Note: the PDK is modified. The flow below ran on IHP SG13G2 with a modified .lib file, in which the cells' delays, pin capacitances and power were randomly rescaled. The results are therefore not those of the original IHP SG13G2. The other PDK files (.lef, .gds, wire RC) are unchanged.

`config.mk`:
```
export PLATFORM = ihp-sg13g2
export DESIGN_NAME = mux_scan_sequencer
export DESIGN_NICKNAME = d
export VERILOG_FILES = /design/src/rtl/mux_scan_pkg.sv /design/src/rtl/mux_scan_dwell_cnt.sv /design/src/rtl/mux_scan_sequencer.sv
export SDC_FILE = /design/constraint.sdc
export NUM_CORES = 1
export LEC_CHECK = 0
export CAP_MARGIN = 20
export CORE_MARGIN = 25
export CORE_UTILIZATION = 35
export CTS_CLUSTER_SIZE = 5
export DETAILED_ROUTE_END_ITERATION = 8
export DONT_BUFFER_PORTS = 1
export LIB_FILES = /design/modified/sg13g2_stdcell_typ_1p20V_25C.lib
export SYNTH_ARGS = -nofsm -noshare
export SYNTH_HDL_FRONTEND = slang
export SYNTH_SLANG_ARGS = --single-unit
export TNS_END_PERCENT = 30
```
`constraint.sdc`:
```
create_clock -name clk -period 1.9 [get_ports clk]
set_input_delay 0.38 -clock clk [delete_from_list [all_inputs] [get_ports clk]]
set_output_delay 0.38 -clock clk [all_outputs]
set_load 0.05 [all_outputs]
```
`src/rtl/mux_scan_pkg.sv`:
```
// rtl/mux_scan_pkg.sv - shared types and constants for the mux scan sequencer
package mux_scan_pkg;

    localparam int NUM_CH = 4;
    localparam int CH_W   = 2;

    typedef enum logic [1:0] {
        IDLE   = 2'd0,
        SETTLE = 2'd1,
        DONE   = 2'd2
    } state_t;

endpackage

```
`src/rtl/mux_scan_dwell_cnt.sv`:
```
// rtl/mux_scan_dwell_cnt.sv - loadable dwell down-counter with zero flag
module mux_scan_dwell_cnt #(
    parameter int CNT_W = 4
) (
    input  logic             clk,
    input  logic             rst,
    input  logic             load,
    input  logic [CNT_W-1:0] load_val,
    input  logic             dec,
    output logic             zero
);

    logic [CNT_W-1:0] cnt;

    // load wins over decrement; the count parks at zero until reloaded
    always_ff @(posedge clk or posedge rst) begin
        if (rst) begin
            cnt <= '0;
        end else if (load) begin
            cnt <= load_val;
        end else if (dec && (cnt != '0)) begin
            cnt <= cnt - 1'b1;
        end
    end

    assign zero = (cnt == '0);

endmodule

```
`src/rtl/mux_scan_sequencer.sv`:
```
// rtl/mux_scan_sequencer.sv - steps a 4:1 mux select, samples Y per channel, emits 4-bit frames (MUX_SCAN_CONT_EN: continuous rescans)
module mux_scan_sequencer
    import mux_scan_pkg::*;
#(
    parameter int DWELL = 2,
    parameter int CNT_W = 4
) (
    input  logic       clk,
    input  logic       rst,
    input  logic       start,
    input  logic       Y,
    output logic       S0,
    output logic       S1,
    output logic       busy,
    output logic [3:0] frame_data,
    output logic       frame_valid,
    input  logic       frame_ready
);

    localparam logic [CNT_W-1:0] RELOAD   = CNT_W'(DWELL - 1);
    localparam logic [CH_W-1:0]  LAST_CH  = CH_W'(NUM_CH - 1);

    state_t              state;
    logic [CH_W-1:0]     ch;
    logic [NUM_CH-2:0]   shadow;
    logic                cnt_load;
    logic                cnt_dec;
    logic                cnt_zero;
    logic                handshake;
    logic                last_ch;

    assign handshake = frame_valid & frame_ready;
    assign last_ch   = (ch == LAST_CH);

    // reload the dwell count whenever a channel (or a whole scan) begins
    always_comb begin
        cnt_load = 1'b0;
        cnt_dec  = 1'b0;
        if (state == IDLE && start) begin
            cnt_load = 1'b1;
        end
        if (state == SETTLE) begin
            if (cnt_zero) begin
                cnt_load = !last_ch;
            end else begin
                cnt_dec = 1'b1;
            end
        end
`ifdef MUX_SCAN_CONT_EN
        if (state == DONE && handshake) begin
            cnt_load = 1'b1;
        end
`endif
    end

    mux_scan_dwell_cnt #(
        .CNT_W(CNT_W)
    ) u_dwell_cnt (
        .clk      (clk),
        .rst      (rst),
        .load     (cnt_load),
        .load_val (RELOAD),
        .dec      (cnt_dec),
        .zero     (cnt_zero)
    );

    // scan FSM: channel stepping, Y capture, frame hand-off; select lines are registered
    always_ff @(posedge clk or posedge rst) begin
        if (rst) begin
            state       <= IDLE;
            ch          <= '0;
            shadow      <= '0;
            S0          <= 1'b0;
            S1          <= 1'b0;
            busy        <= 1'b0;
            frame_data  <= 4'b0000;
            frame_valid <= 1'b0;
        end else begin
            case (state)
                IDLE: begin
                    {S1, S0} <= 2'b00;
                    if (start) begin
                        state  <= SETTLE;
                        ch     <= '0;
                        shadow <= '0;
                        busy   <= 1'b1;
                    end
                end
                SETTLE: begin
                    if (cnt_zero) begin
                        if (!last_ch) begin
                            shadow[ch] <= Y;
                            ch         <= ch + 2'd1;
                            {S1, S0}   <= ch + 2'd1;
                        end else begin
                            // the final channel's Y goes straight into the frame
                            frame_data  <= {Y, shadow};
                            frame_valid <= 1'b1;
                            {S1, S0}    <= 2'b00;
                            state       <= DONE;
                        end
                    end
                end
                DONE: begin
                    if (handshake) begin
                        frame_valid <= 1'b0;
`ifdef MUX_SCAN_CONT_EN
                        state  <= SETTLE;
                        ch     <= '0;
                        shadow <= '0;
`else
                        state <= IDLE;
                        busy  <= 1'b0;
`endif
                    end
                end
                default: begin
                    state    <= IDLE;
                    busy     <= 1'b0;
                    {S1, S0} <= 2'b00;
                end
            endcase
        end
    end

endmodule

```
`ihp-sg13g2_excerpts/config.mk`:
```
# Some lines of ihp-sg13g2/config.mk
# A value set with ?= is a default, which the design's own settings replace.
export DONT_USE_CELLS += \
sg13g2_lgcp_1 \
sg13g2_sighold \
sg13g2_slgcp_1 \
sg13g2_dfrbp_2
export IO_PLACER_V ?= Metal2
export IO_PLACER_H ?= Metal3
export MIN_ROUTING_LAYER    ?= Metal2
export MAX_ROUTING_LAYER    ?= Metal5
```
`ihp-sg13g2_excerpts/tech.lef`:
```
# Some lines of ihp-sg13g2/lef/sg13g2_tech.lef
LAYER Metal1
  TYPE ROUTING ;
  DIRECTION HORIZONTAL ;
  PITCH 0.42 ;
  WIDTH 0.16 ;
END Metal1
LAYER Metal2
  TYPE ROUTING ;
  DIRECTION VERTICAL ;
  PITCH 0.48 ;
  WIDTH 0.20 ;
END Metal2
LAYER Metal3
  TYPE ROUTING ;
  DIRECTION HORIZONTAL ;
  PITCH 0.42 ;
  WIDTH 0.20 ;
END Metal3
LAYER Metal4
  TYPE ROUTING ;
  DIRECTION VERTICAL ;
  PITCH 0.48 ;
  WIDTH 0.20 ;
END Metal4
LAYER Metal5
  TYPE ROUTING ;
  DIRECTION HORIZONTAL ;
  PITCH 0.42 ;
  WIDTH 0.20 ;
END Metal5
# Some lines of ihp-sg13g2/lef/sg13g2_stdcell.lef
SITE CoreSite
  CLASS CORE ;
  SIZE 0.48 BY 3.78 ;
END CoreSite
```
`ihp-sg13g2_excerpts/setRC.tcl`:
```
# Some lines of ihp-sg13g2/setRC.tcl
# Resistance in kohm and capacitance in pF, per um of wire. Final timing uses extracted values instead.
set_layer_rc -layer Metal2 -resistance 2.53519E-03 -capacitance 1.69121E-04
set_layer_rc -layer Metal3 -resistance 1.54329E-03 -capacitance 1.82832E-04
set_layer_rc -layer Metal4 -resistance 6.31424E-04 -capacitance 1.66454E-04
set_layer_rc -layer Metal5 -resistance 6.84051E-04 -capacitance 8.57431E-05
set_wire_rc -signal -resistance 2.07259E-03 -capacitance 1.73072E-04
set_wire_rc -clock -resistance 2.48603E-03 -capacitance 1.44812E-04
```
`ihp-sg13g2_excerpts/modified/cells.lib`:
```
/* Modified .lib (not the original IHP SG13G2 values) */
/* Excerpt of the modified library that the flow read. Cells: for some kinds of gate, the type with
   the most instances after synthesis of run 1. Some cells of the worst setup path after synthesis
   of run 1 are included. Delay tables are given for some arcs of that path, cut to the rows and
   columns near its slews and loads. Where several tables fit an arc's edges, the slowest sets its
   delay; tables that set no delay on this path are left out. The other tables are samples, cut to
   their first index points. Other cells, attributes and tables are omitted. */
/* /design/modified/sg13g2_stdcell_typ_1p20V_25C.lib (modified) */
library (sg13g2_stdcell_typ_1p20V_25C) {
  delay_model : table_lookup;
  capacitive_load_unit (1,pf);
  leakage_power_unit : "1pW";
  time_unit : "1ns";
  voltage_unit : "1V";
  input_threshold_pct_fall : 50;
  input_threshold_pct_rise : 50;
  nom_voltage : 1.2;
  output_threshold_pct_fall : 50;
  output_threshold_pct_rise : 50;
  slew_lower_threshold_pct_fall : 20;
  slew_lower_threshold_pct_rise : 20;
  slew_upper_threshold_pct_fall : 80;
  slew_upper_threshold_pct_rise : 80;
  power_lut_template (POWER_7x7ds1) {
    variable_1 : input_transition_time;
    variable_2 : total_output_net_capacitance;
  }
  lu_table_template (TIMING_DELAY_7x7ds1) {
    variable_1 : input_net_transition;
    variable_2 : total_output_net_capacitance;
  }
  power_lut_template (passive_POWER_7x1ds1) {
    variable_1 : input_transition_time;
  }
  cell (sg13g2_a21oi_1) {
    area : 9.072;
    cell_leakage_power : 53.8042;
    pin (Y) {
      direction : "output";
      function : "!((A1*A2)+B1)";
      max_capacitance : 0.3;
      timing () {
        related_pin : "A1";
        timing_sense : negative_unate;
        timing_type : combinational;
        cell_rise (TIMING_DELAY_7x7ds1) {
          index_1 ("0.0186, 0.0966");
          index_2 ("0.001, 0.0234, 0.039");
          values ( \
            "0.0304916, 0.116157, 0.174678", \
            "0.0472211, 0.137255, 0.196052" \
          );
        }
      }
    }
    pin (A1) {
      direction : "input";
      capacitance : 0.00424963;
    }
    pin (A2) {
      direction : "input";
      capacitance : 0.00429978;
    }
    pin (B1) {
      direction : "input";
      capacitance : 0.00405839;
    }
  }
  cell (sg13g2_and3_1) {
    area : 12.7008;
    cell_leakage_power : 82.1307;
    pin (X) {
      direction : "output";
      function : "(A*B*C)";
      max_capacitance : 0.3;
      timing () {
        related_pin : "A";
        timing_sense : positive_unate;
        timing_type : combinational;
        cell_rise (TIMING_DELAY_7x7ds1) {
          index_1 ("0.0186, 0.0966");
          index_2 ("0.001, 0.0234, 0.039");
          values ( \
            "0.0809104, 0.148957, 0.188524", \
            "0.10953, 0.178036, 0.217862" \
          );
        }
      }
    }
    pin (A) {
      direction : "input";
      capacitance : 0.00263715;
    }
    pin (B) {
      direction : "input";
      capacitance : 0.00261499;
    }
    pin (C) {
      direction : "input";
      capacitance : 0.00262338;
    }
  }
  cell (sg13g2_buf_2) {
    area : 9.072;
    cell_leakage_power : 74.4334;
    pin (X) {
      direction : "output";
      function : "A";
      max_capacitance : 0.6;
      timing () {
        related_pin : "A";
        timing_sense : positive_unate;
        timing_type : combinational;
        cell_rise (TIMING_DELAY_7x7ds1) {
          index_1 ("0.0186, 0.0966");
          index_2 ("0.001, 0.0468");
          values ( \
            "0.0482187, 0.108534", \
            "0.0804172, 0.141662" \
          );
        }
      }
    }
    pin (A) {
      direction : "input";
      capacitance : 0.00267165;
    }
  }
  cell (sg13g2_dfrbpq_1) {
    area : 48.9888;
    cell_leakage_power : 357.361;
    pin (Q) {
      direction : "output";
      function : "IQ";
      max_capacitance : 0.3;
      timing () {
        related_pin : "CLK";
        timing_sense : non_unate;
        timing_type : rising_edge;
        cell_rise (TIMING_DELAY_7x7ds1) {
          index_1 ("0.0186, 0.0966");
          index_2 ("0.001, 0.0234, 0.039");
          values ( \
            "0.171943, 0.243712, 0.291359", \
            "0.213271, 0.285672, 0.333447" \
          );
        }
      }
    }
    pin (CLK) {
      direction : "input";
      capacitance : 0.0034898;
      internal_power () {
        rise_power (passive_POWER_7x1ds1) {
          index_1 ("0.0186, 0.0966");
          values ( \
            "0.0118201, 0.0114067" \
          );
        }
      }
    }
    pin (D) {
      direction : "input";
      capacitance : 0.00178872;
    }
    pin (RESET_B) {
      direction : "input";
      capacitance : 0.00640919;
    }
    ff (IQ,IQN) {
      clear : "RESET_B'";
      clocked_on : "CLK";
      next_state : "D";
    }
  }
  cell (sg13g2_inv_1) {
    area : 5.4432;
    cell_leakage_power : 25.2013;
    pin (Y) {
      direction : "output";
      function : "!(A)";
      max_capacitance : 0.3;
      timing () {
        related_pin : "A";
        timing_sense : negative_unate;
        timing_type : combinational;
        cell_rise (TIMING_DELAY_7x7ds1) {
          index_1 ("0.0186, 0.0966");
          index_2 ("0.001, 0.0234");
          values ( \
            "0.0193308, 0.0798031", \
            "0.0374434, 0.119736" \
          );
        }
      }
    }
    pin (A) {
      direction : "input";
      capacitance : 0.00286745;
    }
  }
  cell (sg13g2_mux2_1) {
    area : 18.144;
    cell_leakage_power : 182.291;
    pin (X) {
      direction : "output";
      function : "(!S*A0)+(S*A1)";
      max_capacitance : 0.3;
      timing () {
        related_pin : "A0";
        timing_sense : positive_unate;
        timing_type : combinational;
        cell_fall (TIMING_DELAY_7x7ds1) {
          index_1 ("0.0186, 0.0966, 0.174");
          index_2 ("0.001, 0.0234");
          values ( \
            "0.0709453, 0.12528", \
            "0.0940116, 0.149142", \
            "0.111486, 0.168272" \
          );
        }
      }
      internal_power () {
        related_pin : "S";
        rise_power (POWER_7x7ds1) {
          index_1 ("0.0186, 0.0966");
          index_2 ("0.001, 0.0234");
          values ( \
            "0.0087137, 0.00907908", \
            "0.00862601, 0.00897286" \
          );
        }
      }
    }
    pin (A0) {
      direction : "input";
      capacitance : 0.00300299;
    }
    pin (A1) {
      direction : "input";
      capacitance : 0.00311538;
    }
    pin (S) {
      direction : "input";
      capacitance : 0.00545433;
    }
  }
  cell (sg13g2_nand2_1) {
    area : 7.2576;
    cell_leakage_power : 41.4353;
    pin (Y) {
      direction : "output";
      function : "!(A*B)";
      max_capacitance : 0.3;
    }
    pin (A) {
      direction : "input";
      capacitance : 0.00282821;
    }
    pin (B) {
      direction : "input";
      capacitance : 0.00291856;
    }
  }
  cell (sg13g2_nand4_1) {
    area : 10.8864;
    pin (Y) {
      direction : "output";
      function : "!(A*B*C*D)";
      max_capacitance : 0.3;
      timing () {
        related_pin : "D";
        timing_sense : negative_unate;
        timing_type : combinational;
        cell_fall (TIMING_DELAY_7x7ds1) {
          index_1 ("0.0186, 0.0966");
          index_2 ("0.001, 0.0234");
          values ( \
            "0.0738311, 0.232192", \
            "0.0968267, 0.258087" \
          );
        }
      }
    }
    pin (A) {
      direction : "input";
      capacitance : 0.00281361;
    }
    pin (B) {
      direction : "input";
      capacitance : 0.00295013;
    }
    pin (C) {
      direction : "input";
      capacitance : 0.00296849;
    }
    pin (D) {
      direction : "input";
      capacitance : 0.00293935;
    }
  }
  cell (sg13g2_nor2_1) {
    area : 7.2576;
    cell_leakage_power : 53.071;
    pin (Y) {
      direction : "output";
      function : "!(A+B)";
      max_capacitance : 0.3;
    }
    pin (A) {
      direction : "input";
      capacitance : 0.00282783;
    }
    pin (B) {
      direction : "input";
      capacitance : 0.00271473;
    }
  }
  cell (sg13g2_nor2b_1) {
    area : 9.072;
    pin (Y) {
      direction : "output";
      function : "!(A+!B_N)";
      max_capacitance : 0.3;
      timing () {
        related_pin : "B_N";
        timing_sense : positive_unate;
        timing_type : combinational;
        cell_rise (TIMING_DELAY_7x7ds1) {
          index_1 ("0.0186, 0.0966");
          index_2 ("0.001, 0.0234, 0.039");
          values ( \
            "0.0524801, 0.148335, 0.213886", \
            "0.0769632, 0.172999, 0.238751" \
          );
        }
      }
    }
    pin (A) {
      direction : "input";
      capacitance : 0.00271884;
    }
    pin (B_N) {
      direction : "input";
      capacitance : 0.00210731;
    }
  }
  cell (sg13g2_o21ai_1) {
    area : 9.072;
    cell_leakage_power : 73.4512;
    pin (Y) {
      direction : "output";
      function : "!((A1+A2)*B1)";
      max_capacitance : 0.3;
      timing () {
        related_pin : "B1";
        timing_sense : negative_unate;
        timing_type : combinational;
        when : "(!A1 * A2)";
        cell_rise (TIMING_DELAY_7x7ds1) {
          index_1 ("0.0186, 0.0966");
          index_2 ("0.001, 0.0234");
          values ( \
            "0.0199206, 0.0789359", \
            "0.0379939, 0.111915" \
          );
        }
      }
      internal_power () {
        related_pin : "B1";
        rise_power (POWER_7x7ds1) {
          index_1 ("0.0186, 0.0966, 0.174");
          index_2 ("0.001, 0.0234");
          values ( \
            "0.00264099, 0.00344187", \
            "0.00240182, 0.0030738", \
            "0.00263305, 0.00284822" \
          );
        }
      }
    }
    pin (A1) {
      direction : "input";
      capacitance : 0.00445045;
    }
    pin (A2) {
      direction : "input";
      capacitance : 0.00440959;
    }
    pin (B1) {
      direction : "input";
      capacitance : 0.00423671;
    }
  }
  cell (sg13g2_or4_1) {
    area : 14.5152;
    cell_leakage_power : 55.849;
    pin (X) {
      direction : "output";
      function : "(A+B+C+D)";
      max_capacitance : 0.3;
      timing () {
        related_pin : "A";
        timing_sense : positive_unate;
        timing_type : combinational;
        cell_rise (TIMING_DELAY_7x7ds1) {
          index_1 ("0.0186, 0.0966, 0.174");
          index_2 ("0.001, 0.0234");
          values ( \
            "0.0560665, 0.113869", \
            "0.0918229, 0.149498", \
            "0.116531, 0.175231" \
          );
        }
      }
    }
    pin (A) {
      direction : "input";
      capacitance : 0.00258785;
    }
    pin (B) {
      direction : "input";
      capacitance : 0.00249715;
    }
    pin (C) {
      direction : "input";
      capacitance : 0.00246439;
    }
    pin (D) {
      direction : "input";
      capacitance : 0.00238229;
    }
  }
}
```
The following results are with the modified .lib, not the original.
# After elaboration in Yosys (flattened, before gate mapping)
# Index checks and enable logic that the tools add are counted.
[word_totals] ff_bits=19 in_bits=5 elab_cells=75
[classes] addsub=2 order_cmp=2 eq_ne=8 muxes=35 bitwise=3 reduce_logical=16
[ops] cell="$mux 1" n=14
[ops] cell="$mux 2" n=7
[ops] cell="$reduce_and 4->1" n=3
[ops] cell="$ne 2x2->1 const B" n=5
[ops] cell="$mux 3" n=3
[ops] cell="$mux 4" n=2
[ops] cell="$pmux 1 s2" n=3
[ops] cell="$pmux 2 s3" n=1
[ops] cell="$pmux 3 s2" n=1
[ops] cell="$reduce_and 3->1" n=2
[ops] cell="$reduce_bool 2->1" n=3
[ops] cell="$eq 2x2->1 const B" n=2
[ops] cell="$logic_not 4->1" n=1
[ops] cell="$pmux 2 s2" n=1
[ops] cell="$reduce_bool 4->1" n=1
[ops] cell="$sub 4x1->4 const B" n=1
[ops] cell="$bwmux 3" n=1
[ops] cell="$logic_and 1x1->1" n=3
[ops] cell="$lt 2x3->1 const B" n=1
[ops] cell="$pmux 1 s3" n=1
[ops] cell="$add 2x1->2 const B" n=1
[ops] cell="$demux 1 s2" n=1
[ops] cell="$eq 2x1->1 const B" n=1
[ops] cell="$ge 2x1->1 const B" n=1
[ops] cell="other kinds (5)" n=6

# Longest topological paths before layout
# Gate-level depths: netlist of run 1.
[depth] depth_word=8 depth_mapped=5 mapped_depth_nobuf=4

# Cells and area by module
# A second synthesis of run 1 with hierarchy kept.
[unflattened] cells_unflattened=99 area_unflattened_um2=1710.9
[modules_own_cells] module="mux_scan_sequencer" instances=1 cells_each=71 area_each_um2=1291.8
[modules_own_cells] module="mux_scan_dwell_cnt" instances=1 cells_each=28 area_each_um2=419.1

# Worst setup path after synthesis of run 1
# No wires, ideal clock.
[synth_timing] path_kind="in2reg" start="input port Y" end="register shadow[1]" setup_time_ns=0.138 t_arrival_ns=0.706 required_time_ns=1.762 slack_ns=1.056 cell_stages=4 n_path_buf=0 cell_sequence="nor2b_1 -> nand4_1 -> mux2_1 -> o21ai_1"
[synth_via] elab_chain_cells=4
[synth_lines] item="from (decl)" line_no="mux_scan_sequencer.sv:11" text="input logic Y,"
[synth_lines] item="$bwmux 3" line_no="mux_scan_sequencer.sv:92" text="shadow[ch] <= Y;"
[synth_lines] item="$mux 3" line_no="mux_scan_sequencer.sv:91" text="if (!last_ch) begin"
[synth_lines] item="$mux 3" line_no="mux_scan_sequencer.sv:90" text="if (cnt_zero) begin"
[synth_lines] item="$pmux 3 s2" line_no="mux_scan_sequencer.sv:79" text="case (state)"
[synth_lines] item="to (signal assigned)" line_no="mux_scan_sequencer.sv:72" text="shadow <= '0;"
[synth_lines] item="to (signal assigned)" line_no="mux_scan_sequencer.sv:85" text="shadow <= '0;"
[synth_lines] item="to (signal, indexed assignment)" line_no="mux_scan_sequencer.sv:92"
[synth_lines] item="to (decl)" line_no="mux_scan_sequencer.sv:25" text="logic [NUM_CH-2:0] shadow;"
# No other way between the ends. The select of a mux whose other input is x is not followed.
# A chain may end at the register's enable or synchronous reset.

# Final worst setup path of run 1
[layout_timing] start="register u_dwell_cnt.cnt[3]" end="register shadow[1]"
[layout_via] elab_chain_cells=3
[layout_lines] item="from (decl)" line_no="mux_scan_dwell_cnt.sv:13" text="logic [CNT_W-1:0] cnt;"
[layout_lines] item="from (signal assigned)" line_no="mux_scan_dwell_cnt.sv:20" text="cnt <= load_val;"
[layout_lines] item="from (signal assigned)" line_no="mux_scan_dwell_cnt.sv:22" text="cnt <= cnt - 1'b1;"
[layout_lines] item="$logic_not 4->1" line_no="mux_scan_dwell_cnt.sv:26" text="assign zero = (cnt == '0);"
[layout_lines] item="$ne 2x2->1 (no source line)"
[layout_lines] item="$reduce_and 4->1 (no source line)"
# No other way between the ends.

# The excerpt's cells in the synthesized netlist of run 1
[synth_cell_usage] cell_type="dfrbpq_1" n=19 total_area_um2=930.8
[synth_cell_usage] cell_type="o21ai_1" n=12 total_area_um2=108.9
[synth_cell_usage] cell_type="inv_1" n=12 total_area_um2=65.3
[synth_cell_usage] cell_type="nand2_1" n=11 total_area_um2=79.8
[synth_cell_usage] cell_type="mux2_1" n=8 total_area_um2=145.2
[synth_cell_usage] cell_type="a21oi_1" n=6 total_area_um2=54.4
[synth_cell_usage] cell_type="nor2_1" n=5 total_area_um2=36.3
[synth_cell_usage] cell_type="nor2b_1" n=4 total_area_um2=36.3
[synth_cell_usage] cell_type="nand4_1" n=2 total_area_um2=21.8
[synth_cell_usage] cell_type="or4_1" n=1 total_area_um2=14.5
[synth_cell_usage] cell_type="and3_1" n=1 total_area_um2=12.7
[synth_cell_usage] cell_type="buf_2" n=1 total_area_um2=9.1
[synth_cell_usage] cell_type="other types (11)" n=14 total_area_um2=159.6
[synth_cell_usage] cell_type="all cells" n=96 total_area_um2=1674.7

# Slew, load and delay along the worst setup path after synthesis of run 1
# No wires, ideal clock.
[synth_launch] path_kind="in2reg" input_arrival_ns=0.3800
[synth_arcs] cell_type="nor2b_1" arc="B_N -> Y" edges="rise -> rise" input_transition_ns=0.0000 load_cap_pF=0.0031 cell_delay_ns=0.0554
[synth_arcs] cell_type="nand4_1" arc="D -> Y" edges="rise -> fall" input_transition_ns=0.0388 load_cap_pF=0.0090 cell_delay_ns=0.1365
[synth_arcs] cell_type="mux2_1" arc="A0 -> X" edges="fall -> fall" input_transition_ns=0.1292 load_cap_pF=0.0041 cell_delay_ns=0.1091
[synth_arcs] cell_type="o21ai_1" arc="B1 -> Y" edges="fall -> rise" input_transition_ns=0.0301 load_cap_pF=0.0018 cell_delay_ns=0.0247
[synth_capture] t_arrival_ns=0.7058 required_time_ns=1.7617 slack_ns=1.0559

The following results are with the modified .lib, not the original.
==> results.yml, run 1 <==
synthesis:
  syn_nets: 101
  synthDistinctLibCells: 23
  yosysTopAreaCell: "dfrbpq_1"
  seq_area_frac_synth: 0.556
  yosysWarnings: 1
  syn_area_um2: 1670
  synth_area_leaders: "dfrbpq_1 (56%), mux2_1 (8.7%), o21ai_1 (6.5%)"
  synthTopCellsByCount: "dfrbpq_1 (19), inv_1 (12), o21ai_1 (12), nand2_1 (11), mux2_1 (8)"
  ys.flop_type: "dfrbpq_1"
  synthCells: 96
  netlist.area_leader.share: 0.556
  ys_ff_latch: 19
  avgSynthCellArea_um2: 17.4
  yosysMostFrequentCell: "dfrbpq_1"
clock_network:
  root_buffer: "buf_2"
  cts.sinks: 19
  post_cts_resized: 0
  cts_setup_buffers: 0
  ctsLongestPathBuffers: 2
  clk_pin_slew_ns: 0.06
  clk_latency_ns: 0.16
  postCtsHoldBufs: 0
  htree_levels: 2
  cts_tree: "built"
  cts_buffers: 5
sta:
  setup_viol: 0
  period_share: 0.538
  tightest_slew_ns: 0.319
  final_max_slew_viol_count: 0
  tns_ns: 0
  fanout_violations: 0
  finalCriticalPeriod_ns: 1.02
  hold_violations: 0
  rsz0062_at_grt: "no"
  holdWs_ns: 0.322
  finClkSkew_ns: 0.00533
  timing.fmax_mhz: 978
  maxSlewHeadroom: 0.873
detailed_routing:
  drcViolationCount: 0
  wl_mm: 2.78
  vias: 679
  dr.pass1.iters: 3
  ant_nets: 0
  wl_per_cell_um: 26.5
  viasPerCell: 6.47
  drt_first_iter_violations: 56
global_routing:
  grt_pass1_wl_mm: 4.54
  grt.total_usage: 0.0300
  grt_overflow_total: 0
  grt_pass1_vias: 682
  antenna_found_initial: 0
  grt_max_degree: 9
floorplanning:
  initial_utilization: 0.380
  dieHeight_um: 119
  rows: 17
  tapcell.inserted: 0
  dieArea_um2: 14200
  chipWidth_um: 119
  core_um2: 4410
  io_pins: 13
finish:
  n_antenna_cell: 0
  fill_cells: 280
  seq_area_um2: 931
  syn_to_final_growth_pct: 4.77
  multi_input_area_um2: 670
  layout-drive-gt1-share: 0.0857
  design.final.nets: 111
placed_design:
  gp_congestion: 0.496
  post-dp-hpwl_mm: 2.19
  port_buffers: 0
power:
  p_leak_nw: 94.7
  ir_drop_mv: 5.12
  powerDensity_nw_per_um2: 960
  finalPower_mw: 1.69
hold_path:
  min_path_type: "in2reg"
  hold_start: "Y"
  hold_end: "frame_data[3]$_DFFE_PP0P_"
  worstHoldPathCells: 1
setup_path:
  cp-start-kind: "register"
  critical_path_required_ns: 1.92
  cp-end-kind: "register"
  cp_max_fo: 7
  criticalPathCategory: "reg2reg"
  r2r-start: "u_dwell_cnt.cnt[3]$_DFFE_PP0P_"
  rr_worst_depth: 4
  worst-endpoint-arrival_ns: 1.04
  ff2ff_setup_slack_ns: 0.88
  r2r-end: "shadow[1]$_DFFE_PP0P_"
outcome:
  outcome: "finished, final reports clean"
run:
  cap_violations: 0
worst max-delay path by stage:
stage / startpoint / end / slack (ns) / depth (start not counted)
after detailed placement: u_dwell_cnt.cnt[3]$_DFFE_PP0P_ / shadow[1]$_DFFE_PP0P_ / 0.91 / 4
after global placement: state[0]$_DFFE_PP0P_ / frame_data[3]$_DFFE_PP0P_ / 0.93 / 4
after global routing: u_dwell_cnt.cnt[0]$_DFFE_PP0P_ / shadow[1]$_DFFE_PP0P_ / 0.77 / 4
final: u_dwell_cnt.cnt[3]$_DFFE_PP0P_ / shadow[1]$_DFFE_PP0P_ / 0.88 / 4
after CTS: u_dwell_cnt.cnt[3]$_DFFE_PP0P_ / shadow[1]$_DFFE_PP0P_ / 0.88 / 4
after floorplan: rst / S0$_DFFE_PP0P_ / 0.91 / 1
sequential cells by signal (all words and copies together) (netlist names):
| name | cells |
|---|---|
| u_dwell_cnt.cnt | 4 |
| S1 | 1 |
| state | 2 |
| S0 | 1 |
| frame_valid | 1 |
| frame_data | 4 |
| busy | 1 |
| shadow | 3 |
| ch | 2 |
logic make-up (layout without fill, tap and decap cells):
| group | Yosys count | count (layout) | synth area share |
|---|---|---|---|
| AND/OR/NAND/NOR | 35 | 35 | 0.193 |
| multiplexers | 8 | 8 | 0.0867 |
| buffers and inverters | 13 | 22 | 0.0444 |
| flip-flops | 19 | 19 | 0.556 |
| AO/OA/AOI/OAI | 21 | 21 | 0.120 |
per-stage QoR:
stage	setup slack [ns]	util	std cells	area, µm²
after floorplan	0.908	-	96	1670
final	0.878	0.398	105	1750
after global routing	0.768	0.398	105	1750
after CTS	0.876	0.398	105	1750
after detailed placement	0.907	0.384	99	1690
after global placement	0.930	0.384	99	1690
cells in the final DEF (no fill, tap or decap):
cell type and instances:
dfrbpq_1 19, inv_1 12, o21ai_1 12, nand2_1 11, mux2_1 8, a21oi_1 6
nor2_1 5, buf_2 5, nor2b_1 4, buf_1 4, nand2b_1 3, nand4_1 2
nor3_1 2, or4_1 1, nor2_2 1, nand2b_2 1, nor4_2 1, and3_1 1
a221oi_1 1, nor4_1 1, a21o_1 1, and2_1 1, a22oi_1 1, nand3_1 1
buf_4 1
per-layer routing:
metal	track usage	vias up	wire, µm	part of all wire
Metal4	0	0	18	0.0065
Metal2	0.0757	312	1520	0.55
Metal3	0.0475	6	1250	0.45
Metal5	0	-	0	0
Metal1	-	361	-	-
critical path: stages (launching register included):
cell and delay [ns]:
dfrbpq_1 0.24, nor4_2 0.23, nand4_1 0.23, mux2_1 0.13
o21ai_1 0.04
power breakdown:
| group | internal (mW) | total [mW] | switching [mW] |
|---|---|---|---|
| clock | 0.120 | 0.215 | 0.0951 |
| sequential | 0.801 | 1.02 | 0.215 |
| combinational | 0.229 | 0.454 | 0.225 |
cell type report:
| type | count | area share |
|---|---|---|
| Clock buffer | 6 | 0.0341 |
| Sequential cell | 19 | 0.531 |
| Inverter | 12 | 0.0372 |
| Multi-Input combinational cell | 64 | 0.382 |
| Timing Repair Buffer | 4 | 0.0165 |
(Power assumes the default switching activity.)
==> run 2, diff against run 1 <==
--- a/config.mk
+++ b/config.mk
@@ -5,6 +5,7 @@
 export SDC_FILE = /design/constraint.sdc
 export NUM_CORES = 1
 export LEC_CHECK = 0
+export ABC_AREA = 1
 export CAP_MARGIN = 20
 export CORE_MARGIN = 25
 export CORE_UTILIZATION = 35
==> constraint.sdc (replaced) <==
create_clock -name clk -period 1 [get_ports clk]
set_input_delay 0.2 -clock clk [delete_from_list [all_inputs] [get_ports clk]]
set_output_delay 0.2 -clock clk [all_outputs]
set_load 0.05 [all_outputs]
The following results are with the modified .lib, not the original.
==> results.yml, run 2 <==
global_routing:
  grt_util_metal4: 0
  grt.metal3_usage: 0.0461
  grt_max_degree: 9
  grt.total_usage: 0.0264
  grt.busiest_layer: "Metal2"
  grt_pass1_vias: 663
  use_metal2: 0.0612
  grt_overflow_total: 0
  grt_pass1_wl_mm: 3.99
  antenna_found_initial: 0
sta:
  timing.fmax_mhz: 1120
  period_share: 0.891
  finClkSkew_ns: 0.00690
  maxSlewHeadroom: 0.892
  finalCriticalPeriod_ns: 0.891
  tightest_slew_ns: 0.270
  final_max_slew_viol_count: 0
  fanout_violations: 0
  tns_ns: 0
  setup_viol: 0
  rsz0062_at_grt: "no"
  hold_violations: 0
setup_path:
  cp_max_fo: 8
  r2r-start: "u_dwell_cnt.cnt[1]$_DFFE_PP0P_"
  cpMaxStageDelayCell: "dfrbpq_1"
  r2r-end: "shadow[0]$_DFFE_PP0P_"
  criticalPathCategory: "reg2reg"
  cp_slowest_stage_delay_ns: 0.23
  ff2ff_setup_slack_ns: 0.11
  cp_common_cell: "nor3_2"
  cp-end-kind: "register"
  rr_worst_depth: 6
  worst-endpoint-arrival_ns: 0.93
  cp_cell_sequence: "nor3_2 > a21oi_2 > nor3_2 > buf_4 > nand3_1 > nand2_1"
  cp-start-kind: "register"
  critical_path_required_ns: 1.04
synthesis:
  seq_area_frac_synth: 0.551
  synthCells: 109
  synthTopCellsByCount: "inv_1 (20), nand2_1 (20), dfrbpq_1 (19), nor2_1 (16)"
  synth_comb_area_leader: "simple AND/OR/NAND/NOR gates"
  syn_area_um2: 1690
  yosysWarnings: 1
  synth-compound-area-share: 0.0795
  yosys.area_share.simple: 0.246
  netlist.area_leader.share: 0.551
  yosys.area_share.xor_xnor: 0
  ys.flop_type: "dfrbpq_1"
  ys_ff_latch: 19
  synthMuxAreaShare: 0.0322
  syn_nets: 114
  avgSynthCellArea_um2: 15.5
  synth_area_leaders: "dfrbpq_1 (55%), nand2_1 (8.6%), nor2_1 (6.9%)"
  synthDistinctLibCells: 17
  yosysTopAreaCell: "dfrbpq_1"
power:
  p_leak_nw: 92.0
  finalPower_mw: 3.23
  powerDensity_nw_per_um2: 1810
  ir_drop_mv: 13.1
hold_path:
  hold_end: "frame_data[3]$_DFFE_PP0P_"
  min_path_type: "in2reg"
  worstHoldPathCells: 2
  hold_start: "Y"
floorplanning:
  dieHeight_um: 119
  io_pins: 13
  rows: 17
  core_um2: 4410
  chipWidth_um: 119
  dieArea_um2: 14300
  initial_utilization: 0.383
  tapcell.inserted: 0
run:
  cap_violations: 0
clock_network:
  cts_tree: "built"
  ctsLongestPathBuffers: 2
  clk_pin_slew_ns: 0.06
  post_cts_resized: 0
  cts_buffers: 5
  cts.sinks: 19
  cts_setup_buffers: 0
  root_buffer: "buf_2"
  postCtsHoldBufs: 0
  clk_latency_ns: 0.16
  htree_levels: 2
outcome:
  outcome: "finished, final reports clean"
detailed_routing:
  drt_first_iter_violations: 53
  wl_per_cell_um: 20.4
  vias: 673
  viasPerCell: 5.56
  dr.pass1.iters: 4
  wl_mm: 2.47
  ant_nets: 0
  drcViolationCount: 0
finish:
  top_regs: "frame_data (4), u_dwell_cnt.cnt (4), shadow (3)"
  postLayoutCoreUtil: 0.405
  design.final.nets: 127
  syn_to_final_growth_pct: 5.80
  n_antenna_cell: 0
  layout-drive-gt1-share: 0.140
  final_cell_mix: "inv_1 (20), nand2_1 (20), dfrbpq_1 (19)"
placed_design:
  post-dp-hpwl_mm: 2.02
  port_buffers: 0
  gp_congestion: 0.491
run 2: cell count changes in the layout (fill, tap and decap cells not counted), sizes merged, moves of 4 or more:
cell	change
nand2	+9
nand2b	-4
nor2	+13
mux2	-5
inv	+10
o21ai	-6
run 2: cells by family (layout without fill, tap and decap cells):
family	count (synthesis)	count (layout)
buffers and inverters	23	35
and+or+nand+nor	50	50
AOI/OAI and AO/OA	14	14
muxes	3	3
DFF	19	19
run 2: worst max-delay path: cells and delay by family (launching register included):
| kind | cells | cell delay (ns) |
|---|---|---|
| AOI/OAI and AO/OA | 1 | 0.08 |
| DFF | 1 | 0.23 |
| buffers and inverters | 1 | 0.13 |
| and+or+nand+nor | 4 | 0.33 |
run 2: cell type report:
| type | instances | area, µm² |
|---|---|---|
| sequential | 19 | 931 |
| timing repair buffer | 7 | 61.7 |
| multi-input combinational | 67 | 604 |
| fill | 286 | 2620 |
| inverter | 22 | 131 |
| clock buffer | 6 | 59.9 |
run 2: per-layer routing:
| metal | vias to the layer above | routed length (µm) |
|---|---|---|
| Metal3 | 8 | 1240 |
| Metal2 | 290 | 1210 |
| Metal4 | 0 | 25 |
| Metal5 | - | 0 |
| Metal1 | 375 | - |
run 2: per-stage QoR:
stage / setup WS [ns] / cell area, µm² / hold WS [ns] / instances
after global routing: 0.0312 / 1790 / 0.139 / 121
after global placement: 0.115 / 1730 / 0.279 / 115
after floorplan: 0.148 / 1690 / 0.264 / 109
after detailed placement: 0.117 / 1730 / 0.277 / 115
after CTS: 0.0971 / 1790 / 0.138 / 121
final: 0.109 / 1790 / 0.141 / 121
run 2: worst max path at each step:
stage | start | end | slack, ns | depth (start not counted)
3_3_place_gp | u_dwell_cnt.cnt[0]$_DFFE_PP0P_ | shadow[2]$_DFFE_PP0P_ | 0.11 | 7
2_1_floorplan | frame_valid$_DFFE_PP0P_ | busy$_DFFE_PP0P_ | 0.15 | 6
4_1_cts | u_dwell_cnt.cnt[1]$_DFFE_PP0P_ | shadow[0]$_DFFE_PP0P_ | 0.1 | 7
3_5_place_dp | u_dwell_cnt.cnt[1]$_DFFE_PP0P_ | shadow[0]$_DFFE_PP0P_ | 0.12 | 7
6_report | u_dwell_cnt.cnt[1]$_DFFE_PP0P_ | shadow[0]$_DFFE_PP0P_ | 0.11 | 6
5_1_grt | u_dwell_cnt.cnt[0]$_DFFE_PP0P_ | shadow[0]$_DFFE_PP0P_ | 0.03 | 6
run 2: power breakdown:
group	internal (mW)	switching (mW)
Sequential	1.52	0.227
Combinational	0.442	0.634
Clock	0.228	0.177
Total	2.19	1.04
==> run 3, diff against run 2 <==
--- a/config.mk
+++ b/config.mk
@@ -7,7 +7,7 @@
 export LEC_CHECK = 0
 export ABC_AREA = 1
 export CAP_MARGIN = 20
-export CORE_MARGIN = 25
+export CORE_MARGIN = 20
 export CORE_UTILIZATION = 35
 export CTS_CLUSTER_SIZE = 5
 export DETAILED_ROUTE_END_ITERATION = 8
==> constraint.sdc (replaced) <==
create_clock -name clk -period 1.05 [get_ports clk]
set_input_delay 0.21 -clock clk [delete_from_list [all_inputs] [get_ports clk]]
set_output_delay 0.21 -clock clk [all_outputs]
set_load 0.05 [all_outputs]
The following results are with the modified .lib, not the original.
==> results.yml, run 3 (synthesis results as in run 2) <==
outcome:
  outcome: "finished, final reports clean"
detailed_routing:
  drcViolationCount: 0
  dr.pass1.iters: 4
  ant_nets: 0
  wl_per_cell_um: 20.3
  viasPerCell: 5.65
  wl_metal2_mm: 1.20
  wl_metal4_um: 48
  drt_first_iter_violations: 28
  wl_mm: 2.45
  metal3_length_mm: 1.20
  vias: 684
sta:
  finClkSkew_ns: 0.00540
  holdWs_ns: 0.162
  fin_ws_ns: 0.0875
  final_max_slew_viol_count: 0
  fanout_violations: 0
  maxSlewHeadroom: 0.892
  timing.fmax_mhz: 1040
  finalCriticalPeriod_ns: 0.962
  period_share: 0.917
  hold_violations: 0
  tightest_slew_ns: 0.272
  rsz0062_at_grt: "no"
  tns_ns: 0
  setup_viol: 0
setup_path:
  crit_start: "state[0]$_DFFE_PP0P_"
  cp_common_cell: "nand2_1"
  cp_top_family: "flip-flops"
  cp-end-kind: "register"
  cp_max_fo: 8
  criticalPathCategory: "reg2reg"
  cpMaxStageDelayCell: "dfrbpq_1"
  cp_cell_sequence: "inv_4 > nor2_2 > inv_4 > a21oi_2 > nor3_2 > buf_1 > nand2_1 > nand2_1 > nand2_1"
  cp-start-kind: "register"
  critical_path_required_ns: 1.08
  path_buf_inv: 3
  worst-endpoint-arrival_ns: 1.00
  r2r-start: "state[0]$_DFFE_PP0P_"
  cp_slowest_stage_delay_ns: 0.29
finish:
  final_cell_mix: "inv_1 (20), nand2_1 (20), dfrbpq_1 (19)"
  design.final.nets: 127
  top_regs: "frame_data (4), u_dwell_cnt.cnt (4), shadow (3)"
  syn_to_final_growth_pct: 5.16
  fill_cells: 288
  layout-drive-gt1-share: 0.116
  postLayoutCoreUtil: 0.400
  instances_no_fill: 121
  final_cell_area_um2: 1780
  n_antenna_cell: 0
global_routing:
  grt.total_usage: 0.0308
  grt_pass1_vias: 650
  grt_overflow_total: 0
  grt_pass1_wl_mm: 3.94
  grt_max_degree: 9
  antenna_found_initial: 0
floorplanning:
  tapcell.inserted: 0
  initial_utilization: 0.380
  dieArea_um2: 12000
  rows: 17
  io_pins: 13
  core_um2: 4440
  chipWidth_um: 109
  dieHeight_um: 109
placed_design:
  gp_congestion: 0.484
  dpl-instance-area_um2: 1720
  port_buffers: 0
  pre_cts_ws_ns: 0.132
  dp_cells: 115
  post-dp-hpwl_mm: 2.00
hold_path:
  hold_start: "Y"
  min_path_type: "in2reg"
power:
  finalPower_mw: 3.04
  ir_drop_mv: 8.36
  p_leak_nw: 94.4
  powerDensity_nw_per_um2: 1710
clock_network:
  cts_tree: "built"
  cts.sinks: 19
  cts_buffers: 5
  post_cts_resized: 0
  clk_pin_slew_ns: 0.06
  clk_latency_ns: 0.16
  postCtsHoldBufs: 0
  htree_levels: 2
  root_buffer: "buf_2"
  ctsLongestPathBuffers: 2
  cts_setup_buffers: 0
run:
  cap_violations: 0
==> run 3: layout make-up <==
class	count	area (µm²)	area share
Clock buffer	6	59.9	0.0337
Timing Repair Buffer	7	50.8	0.0286
Multi-Input combinational cell	67	604	0.340
Sequential cell	19	931	0.524
Inverter	22	131	0.0735
==> run 3: final timing paths <==
path,end,slack [ns],cells after the start
max in group asynchronous,state[1]$_DFFE_PP0P_,0.55,2
min,frame_data[3]$_DFFE_PP0P_,0.16,2
min reg2reg,u_dwell_cnt.cnt[3]$_DFFE_PP0P_,0.29,2
max reg2reg,shadow[0]$_DFFE_PP0P_,0.09,9
max,shadow[0]$_DFFE_PP0P_,0.09,9
min in group asynchronous,S1$_DFFE_PP0P_,0.38,2
==> run 3: metal layers <==
layer / vias up / share of wire / GRT usage
Metal1: 379 / - / -
Metal2: 292 / 0.49 / 0.0755
Metal4: 0 / 0.020 / 0
Metal5: - / 0 / 0
Metal3: 13 / 0.49 / 0.0507
==> run 3: worst reg2reg max path, stage delays in order (launching register included) <==
cell and delay, ns:
dfrbpq_1 0.29, inv_4 0.05, nor2_2 0.09, inv_4 0.05, a21oi_2 0.08, nor3_2 0.04
buf_1 0.12, nand2_1 0.05, nand2_1 0.04, nand2_1 0.03
==> run 3: power breakdown <==
part,switching [mW],internal [mW]
sequential,0.233,1.45
combinational,0.599,0.375
clock,0.167,0.217
total,0.999,2.04
